## src/rtl/lab_pkg.sv

```systemverilog
// Shared definitions for the lab ROM sequencers: FSM state encoding and ROM geometry.
package lab_pkg;

  localparam logic [1:0] ST_IDLE    = 2'd0;
  localparam logic [1:0] ST_FETCH   = 2'd1;
  localparam logic [1:0] ST_PRESENT = 2'd2;
  localparam logic [1:0] ST_FINISH  = 2'd3;

  localparam int unsigned ROM_ADDR_W = 3;
  localparam int unsigned ROM_DATA_W = 4;

  typedef enum logic [1:0] {
    StIdle    = ST_IDLE,
    StFetch   = ST_FETCH,
    StPresent = ST_PRESENT,
    StFinish  = ST_FINISH
  } state_e;

endpackage

```

## src/rtl/rom_reader_if.sv

```systemverilog
// ROM address/data bus plus the downstream valid/ready word stream of rom_reader.
interface rom_reader_if
  import lab_pkg::*;
#(
  parameter int unsigned ADDR_W = ROM_ADDR_W,
  parameter int unsigned DATA_W = ROM_DATA_W
) ();

  logic [ADDR_W-1:0] rom_addr;
  logic [DATA_W-1:0] rom_data;
  logic [DATA_W-1:0] out_data;
  logic              out_valid;
  logic              out_ready;

  modport master (
    output rom_addr,
    input  rom_data,
    output out_data,
    output out_valid,
    input  out_ready
  );

  modport slave (
    input  rom_addr,
    output rom_data,
    input  out_data,
    input  out_valid,
    output out_ready
  );

endinterface

```

## src/rtl/rom_addr_counter.sv

```systemverilog
// Loadable up-counter bounded to [Start, End]; incrementing at End wraps to Start explicitly.
module rom_addr_counter #(
  parameter int unsigned     Width = 3,
  parameter logic [Width-1:0] Start = '0,
  parameter logic [Width-1:0] End   = '1
) (
  input  logic             clk_i,
  input  logic             rst_i,
  input  logic             load_i,
  input  logic             incr_i,
  output logic [Width-1:0] count_o,
  output logic             at_end_o
);

  logic [Width-1:0] cnt_q, cnt_d;

  assign at_end_o = (cnt_q == End);
  assign count_o  = cnt_q;

  always_comb begin
    cnt_d = cnt_q;
    if (load_i) begin
      cnt_d = Start;
    end else if (incr_i) begin
      // Wrap by compare, not overflow, so a non-zero Start still works at the top of the space.
      cnt_d = at_end_o ? Start : cnt_q + Width'(1);
    end
  end

  always_ff @(posedge clk_i or posedge rst_i) begin
    if (rst_i) begin
      cnt_q <= Start;
    end else begin
      cnt_q <= cnt_d;
    end
  end

endmodule

```

## src/rtl/rom_reader.sv

```systemverilog
// Walks the lab ROM from START_ADDR to END_ADDR and streams each registered word downstream,
// with one-shot or looping playback and abort.
module rom_reader
  import lab_pkg::*;
#(
  parameter int unsigned ADDR_W     = ROM_ADDR_W,
  parameter int unsigned DATA_W     = ROM_DATA_W,
  parameter int unsigned START_ADDR = 0,
  parameter int unsigned END_ADDR   = 7
) (
  input  logic            clk,
  input  logic            rst,
  input  logic            start,
  input  logic            loop,
  input  logic            abort,
  output logic            busy,
  output logic            done,
  rom_reader_if.master    bus
);

  if (END_ADDR < START_ADDR) begin : g_bad_range
    $error("rom_reader: END_ADDR must be >= START_ADDR");
  end
  if (END_ADDR >= (1 << ADDR_W)) begin : g_bad_end
    $error("rom_reader: END_ADDR does not fit in ADDR_W bits");
  end

  state_e            state_q, state_d;
  logic [DATA_W-1:0] out_data_q, out_data_d;
  logic              out_valid_q, out_valid_d;
  logic              done_q, done_d;
  logic              cnt_load, cnt_incr, at_end;

  rom_addr_counter #(
    .Width (ADDR_W),
    .Start (ADDR_W'(START_ADDR)),
    .End   (ADDR_W'(END_ADDR))
  ) u_addr_counter (
    .clk_i    (clk),
    .rst_i    (rst),
    .load_i   (cnt_load),
    .incr_i   (cnt_incr),
    .count_o  (bus.rom_addr),
    .at_end_o (at_end)
  );

  always_comb begin
    state_d     = state_q;
    out_data_d  = out_data_q;
    out_valid_d = out_valid_q;
    done_d      = 1'b0;
    cnt_load    = 1'b0;
    cnt_incr    = 1'b0;
    if (abort) begin
      // Any pending word is dropped and no done pulse is produced.
      state_d     = StIdle;
      out_valid_d = 1'b0;
      cnt_load    = 1'b1;
    end else begin
      case (state_q)
        StIdle: begin
          cnt_load = 1'b1;
          if (start) state_d = StFetch;
        end
        StFetch: begin
          out_data_d  = bus.rom_data;
          out_valid_d = 1'b1;
          state_d     = StPresent;
        end
        StPresent: begin
          if (out_valid_q && bus.out_ready) begin
            out_valid_d = 1'b0;
            if (!at_end || loop) begin
              cnt_incr = 1'b1;
              state_d  = StFetch;
            end else begin
              done_d  = 1'b1;
              state_d = StFinish;
            end
          end
        end
        StFinish: begin
          cnt_load = 1'b1;
          state_d  = StIdle;
        end
        default: state_d = StIdle;
      endcase
    end
  end

  always_ff @(posedge clk or posedge rst) begin
    if (rst) begin
      state_q     <= StIdle;
      out_data_q  <= '0;
      out_valid_q <= 1'b0;
      done_q      <= 1'b0;
    end else begin
      state_q     <= state_d;
      out_data_q  <= out_data_d;
      out_valid_q <= out_valid_d;
      done_q      <= done_d;
    end
  end

  assign bus.out_data  = out_data_q;
  assign bus.out_valid = out_valid_q;
  assign busy          = (state_q != StIdle);
  assign done          = done_q;

endmodule

```

## src/flat_wrapper.sv

```systemverilog
// flat-port wrapper written by rule: the top's interface ports become plain ports
module rom_reader_flat import lab_pkg::*;
#(
  parameter int unsigned ADDR_W     = ROM_ADDR_W,
  parameter int unsigned DATA_W     = ROM_DATA_W,
  parameter int unsigned START_ADDR = 0,
  parameter int unsigned END_ADDR   = 7
)
  (clk, rst, start, loop, abort, busy, done, bus_rom_addr, bus_rom_data, bus_out_data, bus_out_valid, bus_out_ready);
  rom_reader_if #(.ADDR_W(ADDR_W), .DATA_W(DATA_W)) bus_i ();
  input  logic clk;
  input  logic rst;
  input  logic start;
  input  logic loop;
  input  logic abort;
  output logic busy;
  output logic done;
  output wire logic [$bits(bus_i.rom_addr)-1:0] bus_rom_addr;
  input wire logic [$bits(bus_i.rom_data)-1:0] bus_rom_data;
  output wire logic [$bits(bus_i.out_data)-1:0] bus_out_data;
  output wire logic [$bits(bus_i.out_valid)-1:0] bus_out_valid;
  input wire logic [$bits(bus_i.out_ready)-1:0] bus_out_ready;
  assign bus_rom_addr = bus_i.rom_addr;
  assign bus_i.rom_data = bus_rom_data;
  assign bus_out_data = bus_i.out_data;
  assign bus_out_valid = bus_i.out_valid;
  assign bus_i.out_ready = bus_out_ready;
  rom_reader #(.ADDR_W(ADDR_W), .DATA_W(DATA_W), .START_ADDR(START_ADDR), .END_ADDR(END_ADDR)) u_core (.clk(clk), .rst(rst), .start(start), .loop(loop), .abort(abort), .busy(busy), .done(done), .bus(bus_i));
endmodule
```

## config.mk

```make
export PLATFORM = ihp-sg13g2
export DESIGN_NAME = rom_reader_flat
export DESIGN_NICKNAME = d
export VERILOG_FILES = /design/src/rtl/lab_pkg.sv /design/src/rtl/rom_reader_if.sv /design/src/rtl/rom_addr_counter.sv /design/src/rtl/rom_reader.sv /design/src/flat_wrapper.sv
export SDC_FILE = /design/constraint.sdc
export NUM_CORES = 1
export LEC_CHECK = 0
export ABC_AREA = 1
export BUFFER_PORTS_ARGS = -buffer_cell sg13g2_buf_2
export CAP_MARGIN = 20
export CORE_AREA = 18 18 81 84
export CTS_BUF_LIST = sg13g2_buf_8
export CTS_CLUSTER_DIAMETER = 30
export DETAILED_ROUTE_END_ITERATION = 8
export DIE_AREA = 0 0 99 102
export PLACE_DENSITY = 0.45
export SYNTH_ARGS = -nofsm -noshare
export SYNTH_HDL_FRONTEND = slang
export SYNTH_HIERARCHICAL = 1
export SYNTH_SLANG_ARGS = --single-unit
```

## constraint.sdc

```tcl
create_clock -name clk -period 1.05 [get_ports clk]
set_input_delay 0.21 -clock clk [delete_from_list [all_inputs] [get_ports clk]]
set_output_delay 0.21 -clock clk [all_outputs]
set_load 0.005 [all_outputs]
```

==> impl_metrics.tcl, run 1 <==
set metrics [dict create \
    outcome "finished clean" \
    grt_first_pass_wirelength_mm 2.74 \
    num_io_pins 20 \
    synth_ff_type "dfrbpq_1" \
    place_area_um2 1180 \
    maxCapViolCount 0 \
    synth_cell_types 17 \
    yosysTopAreaCell "dfrbpq_1" \
    synth-seq-area-share_pct 56.3 \
    avgSynthCellArea_um2 15.7 \
    maxSlewHeadroom_pct 91.8 \
    crit_top_cell "nor3_2" \
    p_leak_nw 175 \
    crit_fanout 3 \
    drtIter0Drc 12 \
    fin_crit_sh_pct 83.4 \
    worstHoldPathCells 3 \
    synth_area_leaders "dfrbpq_1 56%, nand2_1 7.6%, inv_1 5.7%" \
    numClockSinks 11 \
    fanout_violations 0 \
    core_um2 4010 \
    max_freq_ghz 1.14 \
    setup-tns-final_ps 0 \
    syn_inst 61 \
    dieArea_um2 10100 \
    nFillCells 287 \
    synth_nets 71 \
    rows 17 \
    routedWlPerCell_um 18.9 \
    ys_top_cells_by_count "11 x dfrbpq_1, 10 x inv_1, 10 x nand2_1, 6 x o21ai_1" \
    crit_slowest_cell "dfrbpq_1" \
    hold_class "in2reg" \
    drive_above_1_share_pct 31.9 \
    busiest_layer "Metal2" \
    vias 446 \
    powerDensity_nw_per_um2 869 \
    critPathKind "reg2reg" \
    hold_violations 0 \
    netlist_area_um2 958 \
    diodes 0 \
    area_growth_pct 31.6 \
    stdcell_area_um2 1260 \
    yosysWarnings 5 \
    hpwlAfterDp_mm 1.47 \
    track_usage_pct 2.51 \
    worstPathArrival_ps 890 \
    finalSetupViolCount 0 \
    ant_nets 0 \
    worst_pin_slew_ps 206 \
    grt_pass1_vias 486 \
    use_metal3_pct 4.20 \
    critical_path_buf_inv_count 2 \
    htreeDepth 1 \
    r2r_cells 8 \
    cts-root-buf "buf_8" \
    grt_use_metal2_pct 6.02 \
    start_kind "register" \
    synth-seq-cells 11 \
    vdd_ir_drop_max_mv 5.21 \
    numPortBuffers 19 \
    critical_path.top_delay_family "simple AND/OR/NAND/NOR gates" \
    rsz0062_at_grt "false" \
    use_metal4_pct 0 \
    period_needed_ps 875 \
    cts_inserted_buffers 3 \
    nNetsFinal 102 \
    drc 0 \
    critPathCaptureType "register" \
    worst-path-stages 8 \
    slowest_delay_ps 210 \
    grt_max_degree 9 \
    clock_latency_ps 120 \
    die_h_um 102 \
    path_cells "inv_4 -> nor3_2 -> inv_1 -> nor3_2 -> nand2_2 -> nor2b_2 -> nand2_1 -> nor2b_1" \
    synth_top_area_share_pct 56.3 \
    gp_congestion 0.479 \
    start_util_pct 23.9 \
    first_pass_iters 4 \
    synth.most_common_cell "dfrbpq_1" \
    nWellTaps 0 \
    antenna_found_initial 0 \
    cts_buffer_depth 2 \
    routed_wl_mm 1.72 \
    required_ps 1060 \
    clk_pin_slew_ps 30 \
    grt-ovfl-total 0 \
    cts_tree "done" \
    via_per_inst 4.90 \
    drv_slew 0 \
    clock_skew_ps 1.36 \
    die_w_um 99 \
]
-- flip-flops by register name, indices dropped and copies added, names as in the netlist --
signal / flops
u_core/state_q: 2
u_core/bus.out_data: 4
u_core/u_addr_counter/count_o: 3
u_core/done: 1
u_core/bus.out_valid: 1
-- kinds of logic (layout without fill, tap and decap cells) --
logic type	count (synthesis)	count (layout)	share of synthesized area [%]
AOI/OAI and AO/OA	7	7	6.63
and+or+nand+nor	31	31	28.8
buffers and inverters	12	42	8.33
DFF	11	11	56.3
-- worst register-to-register path: stages, from the launching register on --
cell,delay (ps)
dfrbpq_1,210
inv_4,40
nor3_2,70
inv_1,50
nor3_2,120
nand2_2,90
nor2b_2,70
nand2_1,50
nor2b_1,70
-- per-layer routing --
| metal | up-vias | wire (um) | part of all wire, % |
|---|---|---|---|
| Metal3 | 0 | 765 | 44 |
| Metal2 | 185 | 956 | 56 |
| Metal4 | 0 | 0 | 0 |
| Metal5 | - | 0 | 0 |
| Metal1 | 261 | - | - |
-- power by group --
group / total [mW] / switching, mW / internal (mW)
clock network: 0.313 / 0.100 / 0.213
logic: 0.120 / 0.0560 / 0.0641
registers: 0.663 / 0.0198 / 0.643
total: 1.10 / 0.176 / 0.920
-- worst paths after layout --
kind / to / slack [ps] / start
worst min-delay path: u_core/bus.out_data[1] / 260 / bus_rom_data[1]
max in group asynchronous: u_core/bus.out_valid / 560 / rst
worst max-delay path: u_core/u_addr_counter/count_o[2] / 170 / u_core/state_q[1]
worst min register to register: u_core/bus.out_data[0] / 290 / u_core/bus.out_data[0]
min in group asynchronous: u_core/u_addr_counter/count_o[0] / 350 / rst
worst max register to register: u_core/u_addr_counter/count_o[2] / 170 / u_core/state_q[1]
-- through the flow --
stage / std cells / utilization (%) / hold slack (ps) / setup WS [ps] / power, mW
floorplan: 61 / - / 275 / 120 / 0.719
global placement: 87 / 29.4 / 276 / 44.7 / 0.790
detailed placement: 87 / 29.4 / 287 / 19.1 / 0.792
CTS: 91 / 31.3 / 254 / 84.2 / 1.11
global route: 91 / 31.4 / 262 / 98.2 / 1.14
finish: 91 / 31.4 / 257 / 175 / 1.10
-- repair_timing --
action	4_1_cts	5_1_grt
setup endpoints to repair	0	1
hold buffers	0	0
gates resized for setup	0	1
setup buffers	0	0
-- cell type report --
| cell class | count | area (um2) | share of cell area (%) |
|---|---|---|---|
| Clock inverter | 1 | 5.44 | 0.432 |
| Timing Repair Buffer | 27 | 234 | 18.6 |
| Clock buffer | 3 | 70.8 | 5.61 |
| Sequential cell | 11 | 539 | 42.7 |
| Inverter | 11 | 65.3 | 5.18 |
| Multi-Input combinational cell | 38 | 347 | 27.5 |
-- cell usage in the layout, fill, tap and decap left out, drive strengths merged --
master	netlist	final
nand2	11	11
nand2b	2	2
nor3	4	4
nor2	4	4
and3	1	1
buf	1	30
nand3b	1	1
nor2b	5	5
a21oi	1	1
inv	11	12
o21ai	6	6
nand3	3	3
dfrbpq	11	11
(Power assumes the default switching activity.)
==> run 2, diff against run 1 <==
--- a/config.mk
+++ b/config.mk
@@ -5,7 +5,7 @@
 export SDC_FILE = /design/constraint.sdc
 export NUM_CORES = 1
 export LEC_CHECK = 0
-export ABC_AREA = 1
+export ABC_AREA = 0
 export BUFFER_PORTS_ARGS = -buffer_cell sg13g2_buf_2
 export CAP_MARGIN = 20
 export CORE_AREA = 18 18 81 84
@@ -13,7 +13,7 @@
 export CTS_CLUSTER_DIAMETER = 30
 export DETAILED_ROUTE_END_ITERATION = 8
 export DIE_AREA = 0 0 99 102
-export PLACE_DENSITY = 0.45
+export PLACE_DENSITY = 0.46
 export SYNTH_ARGS = -nofsm -noshare
 export SYNTH_HDL_FRONTEND = slang
 export SYNTH_HIERARCHICAL = 1
==> constraint.sdc (replaced) <==
create_clock -name clk -period 0.8 [get_ports clk]
set_input_delay 0.16 -clock clk [delete_from_list [all_inputs] [get_ports clk]]
set_output_delay 0.16 -clock clk [all_outputs]
set_load 0.005 [all_outputs]
==> impl_metrics.tcl, run 2 <==
set metrics [dict create \
    outcome "complete, but fails checks" \
    violations "negative setup slack" \
    stdcell_area_um2 1300 \
    clock_latency_ps 130 \
    crit_top_cell "nand3_1" \
    hold_end "u_core/done" \
    routed_wl_mm 1.74 \
    drv_slew 0 \
    worstHoldPathCells 2 \
    synth_compound_area_share_pct 5.35 \
    drtIter0Drc 7 \
    final_cell_mix "19 x buf_2, 14 x buf_1, 9 x dfrbpq_1" \
    antenna_found_initial 0 \
    cts_inserted_buffers 3 \
    maxSlewHeadroom_pct 90.8 \
    drive_above_1_share_pct 37.6 \
    gp_congestion 0.455 \
    grt_max_degree 9 \
    place_area_um2 1200 \
    cts-root-buf "buf_8" \
    setup_ws_ps -52.2 \
    vdd_ir_drop_max_mv 4.61 \
    start_util_pct 22.9 \
    worstPathArrival_ps 860 \
    grt_first_pass_wirelength_mm 2.94 \
    synthXorXnorAreaFrac_pct 4.75 \
    synth.most_common_cell "dfrbpq_1" \
    fin_hold_ws_ps 168 \
    htreeDepth 1 \
    hold_class "in2reg" \
    timing.rr.end "u_core/u_addr_counter/count_o[2]" \
    cts_buffer_depth 2 \
    r2r_cells 6 \
    wl_metal4_um 0 \
    nFillCells 278 \
    synth_cell_types 20 \
    dpl_worst_slack_ps -122 \
    r2r_slack_ps -50 \
    synth-simple-area-share_pct 18.0 \
    setup-tns-final_ps -95.8 \
    required_ps 810 \
    slowest_delay_ps 180 \
    avgSynthCellArea_um2 19.5 \
    core_um2 4010 \
    grt-ovfl-total 0 \
    diodes 0 \
    first_pass_iters 4 \
    multi_input_area_um2 361 \
    crit_slowest_cell "dfrbpq_2" \
    grt_pass1_vias 503 \
    worst_pin_slew_ps 230 \
    numPortBuffers 19 \
    yosysTopAreaCell "dfrbpq_1" \
    die_w_um 99 \
    p_leak_nw 174 \
    final_common_cell "buf_2" \
    nNetsFinal 96 \
    drc 0 \
    largest_register_ffs 4 \
    max_freq_ghz 1.17 \
    rsz0062_at_grt "true" \
    hp-start "loop" \
    via_per_inst 4.94 \
    fin_crit_sh_pct 107 \
    critPathCaptureType "register" \
    start_kind "register" \
    syn_inst 47 \
    area_growth_pct 42.4 \
    maxCapViolCount 0 \
    top_layer_used "Metal3" \
    synth-seq-area-share_pct 58.8 \
    dieArea_um2 10100 \
    vias 420 \
    synth_top_area_share_pct 58.8 \
    synth_mux_area_share_pct 10.1 \
    seqCellArea_um2 543 \
    fanout_violations 0 \
    cts_tree "done" \
    wl_metal2_um 861 \
    clk_pin_slew_ps 30 \
    die_h_um 102 \
    num_io_pins 20 \
    synth_area_leaders "dfrbpq_1 59%, mux2_1 7.9%, nor2_1 4.0%" \
    routedWlPerCell_um 20.5 \
    hold_violations 0 \
    synth-seq-cells 11 \
    synth_nets 57 \
    ant_nets 0 \
    critPathKind "reg2reg" \
    powerDensity_nw_per_um2 1100 \
    rows 17 \
    numClockSinks 11 \
    yosysWarnings 5 \
    period_needed_ps 852 \
    ys_top_cells_by_count "11 x dfrbpq_1, 5 x inv_1, 5 x nor2_1, 4 x mux2_1" \
    dr_wl_metal3_um 882 \
    path_cells "and2_1 -> nand3_1 -> nor2_2 -> nand3_1 -> xor2_1 -> nor2_1" \
    nWellTaps 0 \
    crit_fanout 3 \
    hpwlAfterDp_mm 1.43 \
    finalSetupViolCount 3 \
    synth_comb_area_leader "simple AND/OR/NAND/NOR gates" \
    netlist_area_um2 916 \
    r2r-start "u_core/bus.out_valid" \
    synth_ff_type "dfrbpq_1" \
    track_usage_pct 2.76 \
    clock_skew_ps 2.20 \
]
==> run 2: stage by stage <==
stage          instances  power [mW]  util, %
3_5_place_dp          80        1.02     29.8
5_1_grt               85        1.51     32.5
2_1_floorplan         47       0.930        -
4_1_cts               85        1.45     32.0
6_report              85        1.44     32.5
3_3_place_gp          80        1.02     29.8
==> run 2: worst max path at each step <==
stage | startpoint | endpoint | cells past startpoint
5_1_grt | u_core/bus.out_valid | u_core/u_addr_counter/count_o[1] | 6
6_report | u_core/bus.out_valid | u_core/u_addr_counter/count_o[2] | 6
2_1_floorplan | u_core/bus.out_valid | u_core/u_addr_counter/count_o[2] | 6
3_3_place_gp | abort | u_core/u_addr_counter/count_o[2] | 7
3_5_place_dp | bus_out_ready | u_core/u_addr_counter/count_o[2] | 7
4_1_cts | u_core/bus.out_valid | u_core/u_addr_counter/count_o[2] | 6
==> run 2: cell type report <==
cell class,count,area share [%]
clock buffers,3,5.42
inverters,5,2.09
clock inverters,1,0.417
multi-input cells,31,27.7
repair buffers,34,22.8
flip-flops and latches,11,41.6
==> run 2: repair_timing <==
item                       in CTS  in global routing
setup endpoints to repair       6                  9
hold buffers                    0                  0
setup buffers                   1                  0
pin swaps                       5                  1
resized for setup               2                  3
==> run 2: layer usage <==
metal / vias up / track usage [%]
Metal4: 0 / 0
Metal5: - / 0
Metal3: 0 / 4.83
Metal1: 243 / -
Metal2: 177 / 6.35
==> run 2: kinds of logic after synthesis <==
family	Yosys count
XOR/XNOR	3
AO/OA/AOI/OAI	5
multiplexers	5
AND/OR/NAND/NOR	18
flip-flops	11
buffers and inverters	5
==> run 2: power breakdown <==
part,internal (mW),switching [mW]
clock network,0.280,0.137
logic,0.106,0.0619
registers,0.835,0.0207
total,1.22,0.220
==> run 2: worst max-delay path: cells and delay by family, from the launching register on <==
| family | cells | cell delay, ps |
|---|---|---|
| flip-flops | 1 | 180 |
| AND/OR/NAND/NOR | 5 | 430 |
| XOR/XNOR | 1 | 120 |
==> run 3, diff against run 2 <==
--- a/config.mk
+++ b/config.mk
@@ -6,14 +6,14 @@
 export NUM_CORES = 1
 export LEC_CHECK = 0
 export ABC_AREA = 0
-export BUFFER_PORTS_ARGS = -buffer_cell sg13g2_buf_2
 export CAP_MARGIN = 20
-export CORE_AREA = 18 18 81 84
+export CORE_AREA = 24 24 87 90
 export CTS_BUF_LIST = sg13g2_buf_8
 export CTS_CLUSTER_DIAMETER = 30
 export DETAILED_ROUTE_END_ITERATION = 8
-export DIE_AREA = 0 0 99 102
-export PLACE_DENSITY = 0.46
+export DIE_AREA = 0 0 111 114
+export DONT_BUFFER_PORTS = 1
+export PLACE_DENSITY = 0.4
 export SYNTH_ARGS = -nofsm -noshare
 export SYNTH_HDL_FRONTEND = slang
 export SYNTH_HIERARCHICAL = 1
==> impl_metrics.tcl, run 3 (synthesis results as in run 2) <==
set metrics [dict create \
    num_io_pins 20 \
    final_cell_mix "17 x buf_1, 10 x dfrbpq_1, 6 x inv_1" \
    wl_metal2_um 981 \
    drv_slew 0 \
    hpwlAfterDp_mm 1.50 \
    rsz0062_at_grt "true" \
    r2r-start "u_core/bus.out_valid" \
    numClockSinks 11 \
    seqCellArea_um2 541 \
    setup-tns-final_ps -341 \
    dr_wl_metal3_um 935 \
    grt_max_degree 9 \
    clk_pin_slew_ps 30 \
    die_h_um 114 \
    worst_pin_slew_ps 233 \
    fanout_violations 0 \
    fin_crit_sh_pct 112 \
    start_kind "register" \
    via_per_inst 5.49 \
    grt_pass1_vias 430 \
    period_needed_ps 896 \
    violations "negative setup slack" \
    vdd_ir_drop_max_mv 2.42 \
    diodes 0 \
    hold_buffers 0 \
    dieArea_um2 12700 \
    largest_register_ffs 4 \
    htreeDepth 1 \
    critPathCaptureType "register" \
    nNetsFinal 80 \
    maxCapViolCount 0 \
    multi_input_area_um2 368 \
    hold_violations 0 \
    cts-root-buf "buf_8" \
    cp-startpoint "u_core/bus.out_valid" \
    start_util_pct 24.1 \
    routedWlPerCell_um 28.1 \
    cts_tree "done" \
    final_common_cell "buf_1" \
    finalSetupViolCount 7 \
    r2r_slack_ps -100 \
    r2r_cells 6 \
    wl_metal4_um 20 \
    grt-ovfl-total 0 \
    path_cells "and2_1 -> nand3_1 -> nor2_2 -> nand3_1 -> xor2_1 -> nor2_1" \
    vias 379 \
    worstPathArrival_ps 900 \
    core_um2 3800 \
    setup_ws_ps -95.5 \
    gp_congestion 0.520 \
    required_ps 810 \
    crit_slowest_cell "dfrbpq_2" \
    crit_top_cell "nand3_1" \
    max_freq_ghz 1.12 \
    antenna_found_initial 0 \
    drtIter0Drc 14 \
    critPathKind "reg2reg" \
    hold_class "in2reg" \
    drive_above_1_share_pct 18.8 \
    track_usage_pct 2.28 \
    drc 0 \
    first_pass_iters 4 \
    numPortBuffers 0 \
    nWellTaps 0 \
    maxSlewHeadroom_pct 90.7 \
    powerDensity_nw_per_um2 1210 \
    finalPower_mw 1.39 \
    clock_latency_ps 130 \
    p_leak_nw 172 \
    nFillCells 253 \
    routed_wl_mm 1.94 \
    timing.rr.end "u_core/u_addr_counter/count_o[2]" \
    slowest_delay_ps 190 \
    cts_buffer_depth 2 \
    outcome "complete, but fails checks" \
    rows 16 \
    cp-endpoint "u_core/u_addr_counter/count_o[2]" \
    crit_fanout 3 \
    grt_first_pass_wirelength_mm 2.87 \
    cts_inserted_buffers 3 \
    ant_nets 0 \
    die_w_um 111 \
    clock_skew_ps 0.835 \
    area_growth_pct 25.0 \
]
[run 3: cell types whose count changed in the layout (fill, tap and decap cells not counted)]
cell and change:
buf_1 +3, buf_2 -18, buf_8 -1, dfrbpq_1 +1
dfrbpq_2 -1, nand2_1 -1, nand2_2 +1, nor2_1 +1
nor2_2 -1, nor3_1 -1, nor3_2 +1
[run 3: report_power, final]
group	internal (mW)	total (mW)	switching [mW]
logic	0.0611	0.102	0.0412
clock network	0.280	0.425	0.144
registers	0.834	0.864	0.0297
total	1.18	1.39	0.215
[run 3: repair_timing]
item                                    CTS  global route
endpoints found under the setup margin    8             9
endpoints found under the hold margin     0             0
setup buffers                             3             6
pin swaps                                 3             1
cloned                                    0             0
resized for setup                         1             3
[run 3: per-stage QoR]
| step | utilization (%) | area [um2] | cells | setup slack, ps | hold WS, ps |
|---|---|---|---|---|---|
| finish | 30.1 | 1140 | 69 | -95.5 | 86.1 |
| global route | 30.1 | 1140 | 69 | -198 | 80.5 |
| CTS | 29.4 | 1120 | 67 | -99.6 | 84.5 |
| detailed placement | 26.7 | 1020 | 60 | -105 | 221 |
| global placement | 26.7 | 1020 | 60 | -80.6 | 222 |
| floorplan | - | 922 | 47 | -57.4 | 218 |
[run 3: cell type report]
class	instances	area share [%]
multi-input cells	31	32.2
clock buffers	3	6.18
flip-flops and latches	11	47.2
inverters	5	2.38
repair buffers	18	11.6
clock inverters	1	0.475
[run 3: layer usage]
layer   up-vias  part of all wire (%)  global-route usage (%)
Metal1      206                     -                       -
Metal5        -                     0                       0
Metal2      167                    51                    5.28
Metal4        0                   1.0                       0
Metal3        6                    48                    4.01
[run 3: how the worst min path moves through the flow]
stage / slack, ps / start / end / cells after the start
2_1_floorplan: 220 / loop / u_core/done / 1
3_3_place_gp: 220 / loop / u_core/done / 1
3_5_place_dp: 220 / loop / u_core/done / 1
4_1_cts: 80 / loop / u_core/done / 1
5_1_grt: 80 / loop / u_core/done / 1
6_report: 90 / loop / u_core/done / 1
[run 3: worst max-delay path: cells and delay by family (launching register included)]
family / cells / cell delay [ps]
XOR/XNOR: 1 / 110
flip-flops: 1 / 190
AND/OR/NAND/NOR: 5 / 470
